--- src/rtl/irq_controller_banked.sv ---
// Banked interrupt controller: NUM_SRC active-low sources in banks of 8, level/edge modes, W1C pending, priority vector.
// Edge pin-to-irq SYNC_STAGES+2 clk, level SYNC_STAGES+1 clk; bus reads are combinational and never stall.
module irq_controller_banked #(
  parameter int NUM_SRC     = 16,
  parameter int SYNC_STAGES = 2,
  parameter int ADDR_W      = 5
) (
  input  logic                clk,
  input  logic                reset,
  input  logic                phi2,
  input  logic                cs_n,
  input  logic                write_enable,
  input  logic [ADDR_W-1:0]   address,
  input  logic [7:0]          data_in,
  output logic [7:0]          data_out,
  input  logic [NUM_SRC-1:0]  irq_sources_n,
  output logic                irq_out_n
);

  localparam int BANK_W = ADDR_W - 3;
  localparam int NB_MAX = 1 << BANK_W;

  logic [NUM_SRC-1:0] sync_q [SYNC_STAGES];
  logic [NUM_SRC-1:0] act, act_q, edge_det;
  logic [NUM_SRC-1:0] enable_q, mode_q, pend_q;
  logic [NUM_SRC-1:0] enable_d, mode_d, pend_d, clr;
  logic [NUM_SRC-1:0] pend_eff, pe;
  logic               phi2_q, wr_stb;
  logic [BANK_W-1:0]  bank;
  logic [2:0]         reg_idx;
  logic [7:0]         stat_b [NB_MAX];
  logic [7:0]         en_b   [NB_MAX];
  logic [7:0]         mode_b [NB_MAX];
  logic [7:0]         raw_b  [NB_MAX];
  logic [7:0]         vector;

  assign bank     = address[ADDR_W-1:3];
  assign reg_idx  = address[2:0];
  assign wr_stb   = phi2_q & ~phi2 & ~cs_n & write_enable;
  assign act      = ~sync_q[SYNC_STAGES-1];
  assign edge_det = act & ~act_q;
  // Level bits track the synchronised input directly; only edge bits are latched.
  assign pend_eff = (mode_q & pend_q) | (~mode_q & act);
  assign pe       = pend_eff & enable_q;

  always_ff @(posedge clk or posedge reset) begin
    if (reset) begin
      for (int s = 0; s < SYNC_STAGES; s++) sync_q[s] <= '1;
      act_q     <= '0;
      enable_q  <= '0;
      mode_q    <= '0;
      pend_q    <= '0;
      phi2_q    <= 1'b0;
      irq_out_n <= 1'b1;
    end else begin
      sync_q[0] <= irq_sources_n;
      for (int s = 1; s < SYNC_STAGES; s++) sync_q[s] <= sync_q[s-1];
      act_q     <= act;
      enable_q  <= enable_d;
      mode_q    <= mode_d;
      pend_q    <= pend_d;
      phi2_q    <= phi2;
      irq_out_n <= ~|pe;
    end
  end

  always_comb begin
    enable_d = enable_q;
    mode_d   = mode_q;
    clr      = '0;
    for (int i = 0; i < NUM_SRC; i++) begin
      if (wr_stb && int'(bank) == i / 8) begin
        case (reg_idx)
          3'd0:    clr[i]      = data_in[i % 8];
          3'd1:    enable_d[i] = data_in[i % 8];
          3'd2:    mode_d[i]   = data_in[i % 8];
          default: ;
        endcase
      end
    end
    // A new edge outranks a same-cycle W1C; a mode change always clears.
    pend_d = ((pend_q & ~clr) | (edge_det & mode_q)) & ~(mode_q ^ mode_d);
  end

  always_comb begin
    for (int b = 0; b < NB_MAX; b++) begin
      stat_b[b] = '0;
      en_b[b]   = '0;
      mode_b[b] = '0;
      raw_b[b]  = '0;
    end
    for (int i = 0; i < NUM_SRC; i++) begin
      stat_b[i / 8][i % 8] = pe[i];
      en_b[i / 8][i % 8]   = enable_q[i];
      mode_b[i / 8][i % 8] = mode_q[i];
      raw_b[i / 8][i % 8]  = act[i];
    end
    vector = 8'h00;
    for (int i = NUM_SRC - 1; i >= 0; i--) begin
      if (pe[i]) vector = 8'h80 | 8'(i);
    end
  end

  always_comb begin
    data_out = 8'h00;
    if (!cs_n) begin
      case (reg_idx)
        3'd0:    data_out = stat_b[bank];
        3'd1:    data_out = en_b[bank];
        3'd2:    data_out = mode_b[bank];
        3'd3:    data_out = raw_b[bank];
        3'd4:    data_out = vector;
        default: data_out = 8'h00;
      endcase
    end
  end

endmodule
--- config.mk ---
export PLATFORM = ihp-sg13g2
export DESIGN_NAME = irq_controller_banked
export DESIGN_NICKNAME = d
export VERILOG_FILES = /design/src/rtl/irq_controller_banked.sv
export SDC_FILE = /design/constraint.sdc
export NUM_CORES = 1
export LEC_CHECK = 0
export ABC_AREA = 1
export BUFFER_PORTS_ARGS = -buffer_cell sg13g2_buf_2
export CORE_MARGIN = 17
export CORE_UTILIZATION = 50
export DETAILED_ROUTE_END_ITERATION = 10
export PLACE_DENSITY = 0.71
export SKIP_LAST_GASP = 1
export SLEW_MARGIN = 20
export SYNTH_ARGS = -nofsm -noshare
export SYNTH_HDL_FRONTEND = slang
export SYNTH_SLANG_ARGS = --single-unit
--- constraint.sdc ---
create_clock -name clk -period 5.1 [get_ports clk]
set_input_delay 1.275 -clock clk [delete_from_list [all_inputs] [get_ports clk]]
set_output_delay 1.275 -clock clk [all_outputs]
set_load 0.01 [all_outputs]
After elaboration in Yosys (flattened, before gate mapping)
Cells that the tools add are included.
{ "word_totals": {"reg_bits": 98, "in_bits": 34, "out_inout_bits": 9, "elab_cells": 130} }
{ "classes": {"magnitude_cmp": 1, "n_eq_ne": 5, "mux": 86, "n_bitwise": 21, "n_reduce_logical": 8} }
{ "op_table": {"columns": ["op", "n"], "rows": [
  ["8-bit 2-to-1 mux", 25],
  ["16-bit AND", 7],
  ["16-bit inverter", 5],
  ["8-bit binary-select mux with 2-bit select", 4],
  ["1-bit 2-to-1 mux", 56],
  ["8-bit one-hot mux with 5 select lines", 1],
  ["16-bit bitwise OR", 2],
  ["16-bit OR reduction", 1],
  ["16-bit bitwise XOR", 1],
  ["3-bit by 2-bit equality test with 1-bit output, second input constant", 2],
  ["2-bit AND reduction", 2],
  ["1-bit AND", 3],
  ["3-bit by 1-bit equality test with 1-bit output, second input constant", 1],
  ["3-bit equality test, second input constant", 1],
  ["3-bit greater-or-equal comparator, second input constant", 1],
  ["3-bit zero test", 1],
  ["2-bit inverter with 3-bit output", 1],
  ["2-bit equality test, second input constant", 1],
  ["1-bit logical AND", 2],
  ["2-bit zero test", 1],
  ["1-bit inverter", 2],
  ["1-bit zero test", 1]
]} }

Longest topological paths before layout
Gate-level depths: netlist of run 1.
{ "logic_depth": {"word_depth": 22, "ltp_mapped": 20, "mapped_depth_nobuf": 20} }

Worst setup path before layout of run 1
Ideal clock, no wire load.
{ "synth_path": {"path_type": "input to output", "from": "input address[2]", "to": "output data_out[2]", "t_arrival_ns": 1.981, "required_ns": 3.825, "slack_ns": 1.844, "path_stages": 8, "path_buffers": 1, "cell_sequence": "nor2_1 nand2_1 inv_1 buf_2 a22oi_1 o21ai_1 a221oi_1 a21oi_1"} }
{ "synth_via": {"elab_chain_cells": 3, "word_cells_on_any_way": 7, "classes_between": "eq/ne: 4; mux: 2; reduce/logical: 1"} }
{ "synth_lines": {"columns": ["element", "line", "source"], "rows": [
  ["start, declared", "13", "input logic [ADDR_W-1:0] address,"],
  ["3-bit equality test (tied with other cells)", "107", "case (reg_idx)"],
  ["8-bit one-hot mux with 5 select lines (*)", "107", null],
  ["8-bit 2-to-1 mux (*)", "106", "if (!cs_n) begin"],
  ["end, declared", "15", "output logic [7:0] data_out,"]
]} }
Mark *: on every way between the ends. The rest lies on a longest branch, timed or not.

Worst setup path in the final report of run 1
{ "layout_path": {"from": "input address[4]", "to": "output data_out[3]"} }
{ "layout_via": {"elab_chain_cells": 6, "word_cells_on_any_way": 15, "classes_between": "mux: 14; bitwise: 1"} }
{ "layout_lines": {"columns": ["element", "line"], "rows": [
  ["2-bit inverter with 3-bit output (implied by the code) (*)", null],
  ["8-bit binary-select mux with 2-bit select, on equally long branches", null],
  ["8-bit 2-to-1 mux, on equally long branches (2 in a row)", null],
  ["8-bit one-hot mux with 5 select lines (*)", "107"],
  ["8-bit 2-to-1 mux (*)", "106"]
]} }
Mark *: on every way between the ends. The rest lies on a longest branch, timed or not. The select of a mux whose other input is x is not followed.

==> results.cfg, run 1 <==
[run_status]
status = finished with violations
violations = max-fanout violations

[place]
numPortBuffers = 42
globalplace.congestion = 0.4806
place_ws_ns = 1.452
place_area_sq_mm = 0.008983
hpwl_um = 11690
placed_cells = 594

[power_and_ir_drop]
leakagePower_nw = 505.6
power.total_mw = 1.724
power_density_mw_per_mm2 = 182.4
peakVddDrop_uv = 4817

[cts]
clock_latency_ns = 0.34
hold_buffers = 0
post_cts_resized = 0
clk_pin_slew_ns = 0.04
cts_inserted_buffers = 17
htreeDepth = 4
clk_root_buffer_cell = buf_4
postCtsSetupBuffers = 0
cts_tree = done
clockBufferDepth = 2
clock_sinks = 98

[min_path]
worstHoldStart = sync_q[17]
worstHoldPathCells = 0
hp-class = flip-flop to flip-flop

[sta]
fanout_violations = 1
period_needed_ns = 3.677
fin_ws_ns = 1.423
final_max_slew_viol_count = 0
max_freq_ghz = 0.2720
rsz0062_at_grt = false
worst_pin_slew_ns = 0.2602
finalSetupViolations = 0
finalSetupTns_ns = 0
hold_viol = 0
maxSlewHeadroom_pct = 89.62
period_share_pct = 72.09
whs_ns = 0.1919
fin_skew_ns = 0.007125

[yosys]
syn_avg_cell_area_sq_um = 16.14
synth.top_cells.by_count = dfrbpq_1, nand2_1, inv_1
syn_area_sq_mm = 0.008539
syn_inst = 529
yosysTopAreaCell = dfrbpq_1
ys_ff_latch = 98
synth_top_area_share_pct = 56.23
synth_cell_types = 26
synth_flop_cell = dfrbpq_1
synth.area.top_cells = dfrbpq_1, nand2_1, o21ai_1
yosysMostFrequentCell = dfrbpq_1
syn_nets = 563
synth_warnings = 1
yosysSeqAreaShare_pct = 56.23

[floorplan]
floorplan.initialDensity_pct = 51.07
rows = 34
dieArea_sq_mm = 0.02712
die_height_um = 164.7
taps = 0
die_w_um = 164.7
pin_count = 43
core_sq_mm = 0.01672

[route]
drt-total-wl_um = 15230
drt-initial-drc-count = 260
post-route-drc-count = 0
routed_via_density = 6.082
detailroute.via_count = 3801
wl_per_cell_um = 24.36
ant_nets = 0
drt_first_pass_iters = 4

[worst_setup_path]
worstSetupEndpointType = output port
critPathMaxFanout = 8
crit_arrival_ns = 2.40
reg2reg_depth = 9
worstPathRequired_ns = 3.83
r2r_slack_ns = 3.75
crit_type = primary input to output port
critPathLaunch = address[4]
worst_setup_path_start_kind = primary input
r2r-start = phi2_q

[global_routing]
grt-ovfl-total = 0
antenna_found_initial = 0
first_global_vias = 3851
grt_pass1_wl_um = 24690
grt.total_usage_pct = 8.021
grt_max_degree = 17

[layout]
diodes = 0
final_layout_size_suffix_gt1_share_pct = 16.48
area_delta_synth_final_pct = 10.69
finalNonFillerCells = 625
fin_util_pct = 56.53
layout.nets = 647
post-route-cell-area_sq_mm = 0.009451

[job]
cap_violations = 0
==> kinds of logic after synthesis <==
logic type | Yosys count | share of synthesized area (%)
DFF | 98 | 56.23
and+or+nand+nor | 223 | 22.34
buffers and inverters | 83 | 6.907
AOI/OAI and AO/OA | 125 | 14.52
==> power breakdown <==
| part | switching (mW) | internal, mW |
|---|---|---|
| sequential | 0.0309 | 1.12 |
| clock | 0.199 | 0.245 |
| combinational | 0.0772 | 0.0554 |
==> placed cells by master, fill, tap and decap left out <==
cell type / n
nor2_2: 3
a22oi_1: 32
nand3_1: 5
nand3b_1: 10
nand2_2: 29
o21ai_1: 51
inv_2: 3
buf_4: 1
buf_1: 36
buf_8: 16
dfrbpq_1: 98
nor4_1: 3
buf_2: 42
nor2b_2: 1
nor2_1: 52
a21oi_1: 33
nor3_2: 1
nand2b_1: 16
inv_4: 1
inv_1: 80
nor3_1: 11
nor2b_1: 19
a21oi_2: 6
a221oi_1: 3
nand2_1: 73
==> final timing paths <==
check	end
worst max register to register	pend_q[8]
max in group asynchronous	act_q[15]
worst min register to register	sync_q[1]
worst min-delay path	sync_q[1]
min in group asynchronous	sync_q[19]
worst max-delay path	data_out[3]
==> worst max-delay path: stages <==
cell      delay, ns
buf_2          0.07
nor2_1         0.13
buf_1          0.22
buf_1          0.20
nand2_1        0.09
o21ai_1        0.06
a221oi_1       0.10
a21oi_1        0.14
buf_2          0.12
==> registers in the layout, summed over array words and instances (netlist names) <==
register,flops
act_q,16
enable_q,16
irq_out_n,1
mode_q,16
pend_q,16
phi2_q,1
sync_q,32
==> layout make-up <==
class	count	area (sq um)
fill	906	7267
inverter	70	391.9
clock buffer	17	391.9
sequential	98	4801
timing repair buffer	78	642.3
clock inverter	14	76.20
multi-input combinational	348	3148
==> per-layer routing <==
layer	vias to the layer above	global-route usage, %	wire, um
Metal5	-	0	0
Metal3	116	12.99	6762
Metal4	0	0	600
Metal2	1687	19.85	7861
Metal1	1998	-	-
Power figures use the tool's default switching activity.
==> run 2: changes to the inputs <==
- clock period: 5.1 -> 3.7 ns (I/O delays scaled with it)
==> results.cfg, run 2 (same netlist as run 1, synthesis figures left out) <==
[sta]
final_max_slew_viol_count = 0
finalSetupViolations = 0
maxSlewHeadroom_pct = 88.93
whs_ns = 0.1937
fanout_violations = 1
finalSetupTns_ns = 0
worst_pin_slew_ns = 0.2775
max_freq_ghz = 0.3368
hold_viol = 0
rsz0062_at_grt = false
period_share_pct = 80.24
fin_skew_ns = 0.003736
period_needed_ns = 2.969

[route]
wl_per_cell_um = 24.44
drt-initial-drc-count = 258
detailroute.via_count = 3899
drt-total-wl_um = 15300
drt_first_pass_iters = 5
ant_nets = 0
post-route-drc-count = 0
routed_via_density = 6.228

[worst_setup_path]
crit_arrival_ns = 2.04
critPathMaxFanout = 8
critPathLaunch = address[4]
path_buf_inv = 4
cp-endpoint = data_out[3]
cp_slowest_cell = buf_1
reg2reg_depth = 8
r2r_slack_ns = 2.34
worstSetupEndpointType = output port
worstPathRequired_ns = 2.77
crit_type = primary input to output port
crit_path_max_incr_delay_ns = 0.22
crit_family = buffers and inverters
reg2reg_to = enable_q[11]
r2r-start = phi2_q
worst_setup_path_start_kind = primary input
cp_num_cells = 9
crit_chain = buf_2 > nor2_1 > buf_1 > buf_1 > nand2_1 > o21ai_1 > a221oi_1 > a21oi_1 > buf_2

[power_and_ir_drop]
p_comb_share_pct = 7.8
leakagePower_nw = 502.1
p_clk_share_pct = 25.4
power_density_mw_per_mm2 = 250.2
p_seq_share_pct = 66.8
power_switching_uw = 413.1
intPower_mw = 1.953
peakVddDrop_uv = 10840
sw_frac_of_total_pct = 17.45

[layout]
seq_area_sq_mm = 0.004801
diodes = 0
fin_util_pct = 56.58
final_common_cell = dfrbpq_1
final_layout_size_suffix_gt1_share_pct = 16.45
top_register = sync_q
area_delta_synth_final_pct = 10.77
largest_reg_flops = 32
layout_common_cells = dfrbpq_1, inv_1, nand2_1
layout.nets = 648
fillers = 914
post-route-cell-area_sq_mm = 0.009458
multiInputGateArea_sq_mm = 0.003148

[cts]
htreeDepth = 4
cts_inserted_buffers = 17
clk_root_buffer_cell = buf_4
clock_latency_ns = 0.34
cts_tree = done
postCtsSetupBuffers = 0
clockBufferDepth = 2
clock_sinks = 98
post_cts_resized = 0
clk_pin_slew_ns = 0.04
hold_buffers = 0

[floorplan]
floorplan.initialDensity_pct = 51.07
rows = 34
die_height_um = 164.7
die_w_um = 164.7
dieArea_sq_mm = 0.02712
pin_count = 43
taps = 0
core_sq_mm = 0.01672

[run_status]
status = finished with violations
violations = max-fanout violations

[place]
hpwl_um = 11760
place_area_sq_mm = 0.008990
numPortBuffers = 42
globalplace.congestion = 0.4806

[global_routing]
grt_pass1_wl_um = 24810
grt.total_usage_pct = 8.065
first_global_vias = 3978
grt_max_degree = 17
grt-ovfl-total = 0
antenna_found_initial = 0

[min_path]
hp-class = flip-flop to flip-flop
worstHoldStart = sync_q[22]

[job]
cap_violations = 0
## run 2: changes by cell type in the layout (fill, tap and decap cells not counted), sizes merged
cell,delta
buf,+1
## run 2: worst register-to-register path, delay by kind of cell, from the launching register on
kind            cells  stage delay, ns
buf+inv             3            0.49
simple gates        4            0.45
flops               1            0.17
compound gates      1            0.13
## run 2: worst min-delay path by stage
stage / endpoint / cells after the start
finish: sync_q[6] / 0
global placement: sync_q[13] / 0
floorplan: sync_q[0] / 0
CTS: sync_q[4] / 0
global route: sync_q[4] / 0
detailed placement: sync_q[4] / 0
## run 2: final cells by class
type / instances / share of cell area [%]
Clock buffer: 17 / 4.143
Sequential cell: 98 / 50.76
Clock inverter: 14 / 0.8057
Multi-Input combinational cell: 348 / 33.28
Timing Repair Buffer: 79 / 6.867
Inverter: 70 / 4.143
## run 2: power groups by stage
| stage | sequential, mW | combinational (mW) | clock [mW] |
|---|---|---|---|
| after floorplan | 1.59 | 0.130 | 0 |
| after global placement | 1.59 | 0.176 | 0 |
| after detailed placement | 1.60 | 0.183 | 0 |
| after CTS | 1.58 | 0.184 | 0.620 |
| after global routing | 1.59 | 0.208 | 0.658 |
| final | 1.58 | 0.184 | 0.602 |
## run 2: per-layer routing
metal	wire (um)	part of all wire (%)	global-route usage [%]	up-vias
Metal5	25	0.16	0	-
Metal4	753	4.9	0.1358	5
Metal3	6883	45	12.93	139
Metal2	7637	50	19.98	1761
Metal1	-	-	-	1994
## run 2: stage by stage
step	power, mW	std cells	setup WS, ns
6_report	2.367	626	0.7310
3_5_place_dp	1.778	595	0.7482
4_1_cts	2.385	626	0.7450
3_3_place_gp	1.770	595	0.7715
5_1_grt	2.455	626	0.5864
2_1_floorplan	1.717	529	0.8788
==> run 3: changes to the inputs <==
- ABC_AREA: 1 -> 0
- clock period: 3.7 -> 2.9 ns (I/O delays scaled with it)
==> results.cfg, run 3 <==
[worst_setup_path]
r2r-start = phi2_q
reg2reg_to = pend_q[13]
reg2reg_depth = 7
worstSetupEndpointType = output port
crit_type = primary input to output port
critPathMaxFanout = 8
crit_chain = buf_2 > buf_1 > buf_1 > nand2_1 > o21ai_1 > a22oi_1 > nor2_1 > nor3_1 > nor3_1 > buf_2
crit_arrival_ns = 1.87
worst_setup_path_start_kind = primary input
r2r_slack_ns = 1.39
crit_path_max_incr_delay_ns = 0.22
worstPathRequired_ns = 2.17
cp_slowest_cell = buf_1

[yosys]
yosysMostFrequentCell = dfrbpq_1
ys_ff_latch = 98
syn_inst = 489
synth_warnings = 1
syn_nets = 523
synth.top_cells.by_count = dfrbpq_1, o21ai_1, mux2_1
synth.area.top_cells = dfrbpq_1, mux2_1, o21ai_1
synth_cell_types = 31
synth_flop_cell = dfrbpq_1
yosysTopAreaCell = dfrbpq_1
synth_top_area_share_pct = 54.11
syn_area_sq_mm = 0.008872
yosysSeqAreaShare_pct = 54.11
syn_avg_cell_area_sq_um = 18.14

[layout]
layout.nets = 591
diodes = 0
final_layout_size_suffix_gt1_share_pct = 12.30
final_common_cell = dfrbpq_1
area_delta_synth_final_pct = 8.446
layout_common_cells = dfrbpq_1, inv_1, o21ai_1
top_register = sync_q
largest_reg_flops = 32

[route]
wl_per_cell_um = 26.39
post-route-drc-count = 0
drt_first_pass_iters = 4
drt-total-wl_um = 15020
detailroute.via_count = 3665
ant_nets = 0
routed_via_density = 6.441
drt-initial-drc-count = 232

[cts]
clockBufferDepth = 2
cts_inserted_buffers = 17
hold_buffers = 0
postCtsSetupBuffers = 0
clock_sinks = 98
clk_root_buffer_cell = buf_4
cts_tree = done
htreeDepth = 4
post_cts_resized = 0
clock_latency_ns = 0.34
clk_pin_slew_ns = 0.04

[floorplan]
rows = 34
pin_count = 43
dieArea_sq_mm = 0.02796
floorplan.initialDensity_pct = 52.11
taps = 0
die_height_um = 167.2
core_sq_mm = 0.01703
die_w_um = 167.2

[sta]
hold_viol = 0
worst_pin_slew_ns = 0.5325
finalSetupViolations = 0
fanout_violations = 1
fin_skew_ns = 0.01035
rsz0062_at_grt = false
period_needed_ns = 2.598
fin_ws_ns = 0.3023
max_freq_ghz = 0.3850
maxSlewHeadroom_pct = 78.76
finalSetupTns_ns = 0
final_max_slew_viol_count = 0
period_share_pct = 89.57

[power_and_ir_drop]
peakVddDrop_uv = 3602
leakagePower_nw = 515.2
power_density_mw_per_mm2 = 299.3
power.total_mw = 2.880

[global_routing]
first_global_vias = 3760
grt_pass1_wl_um = 23960
grt-ovfl-total = 0
grt.total_usage_pct = 7.398
grt_max_degree = 17
antenna_found_initial = 0

[place]
numPortBuffers = 42
hpwl_um = 11400
place_ws_ns = 0.3029
globalplace.congestion = 0.4871

[min_path]
hp-class = flip-flop to flip-flop
worstHoldStart = sync_q[18]
worstHoldEndpoint = sync_q[2]
worstHoldPathCells = 0

[run_status]
status = finished with violations
violations = max-fanout violations

[job]
cap_violations = 0
-- run 3: routing by layer --
metal	routed length (um)	vias up	part of all wire (%)	GRT usage (%)
Metal2	7806	1667	52	18.35
Metal1	-	1913	-	-
Metal3	6820	83	45	11.98
Metal4	363	2	2.4	0
Metal5	27	-	0.18	0
-- run 3: stage by stage --
step	utilization, %	std cells	cell area, sq um	hold slack (ns)
4_1_cts	56.51	569	9622	0.1896
2_1_floorplan	-	489	8872	0.1836
6_report	56.51	569	9622	0.1916
3_3_place_gp	53.76	538	9154	0.1842
3_5_place_dp	53.76	538	9154	0.1842
5_1_grt	56.51	569	9622	0.1927
-- run 3: worst max-delay path by stage --
stage                          start  depth (start not counted)           to  slack, ns
final                     address[0]                         10  data_out[4]       0.30
after global routing      address[0]                         10  data_out[4]       0.15
after CTS                 address[0]                         10  data_out[4]       0.30
after detailed placement  address[0]                         10  data_out[4]       0.30
after global placement    address[0]                         10  data_out[5]       0.30
after floorplan                reset                          1     act_q[0]       0.28
-- run 3: critical path: cells and delay by family --
family,cells,cell delay (ns)
AOI/OAI and AO/OA,2,0.13
and+or+nand+nor,4,0.36
buffers and inverters,4,0.67
-- run 3: layout make-up --
type                            instances  area (sq um)
Clock inverter                         14         76.20
Inverter                               38         208.7
Clock buffer                           17         391.9
Timing Repair Buffer                   81         664.1
Fill cell                             912          7405
Multi-Input combinational cell        321          3480
Sequential cell                        98          4801
-- run 3: report_power, final --
| group | total, mW | internal (mW) | switching (mW) |
|---|---|---|---|
| Clock | 0.771 | 0.431 | 0.339 |
| Sequential | 1.91 | 1.87 | 0.0383 |
| Combinational | 0.197 | 0.0926 | 0.105 |
| Total | 2.88 | 2.40 | 0.482 |
-- run 3: logic make-up (layout without fill, tap and decap cells) --
group | count (synthesis) | after routing | share of synthesized area (%)
AND/OR/NAND/NOR | 162 | 162 | 16.69
AO/OA/AOI/OAI | 109 | 109 | 12.20
flip-flops | 98 | 98 | 54.11
buffers and inverters | 70 | 150 | 6.667
multiplexers | 50 | 50 | 10.33
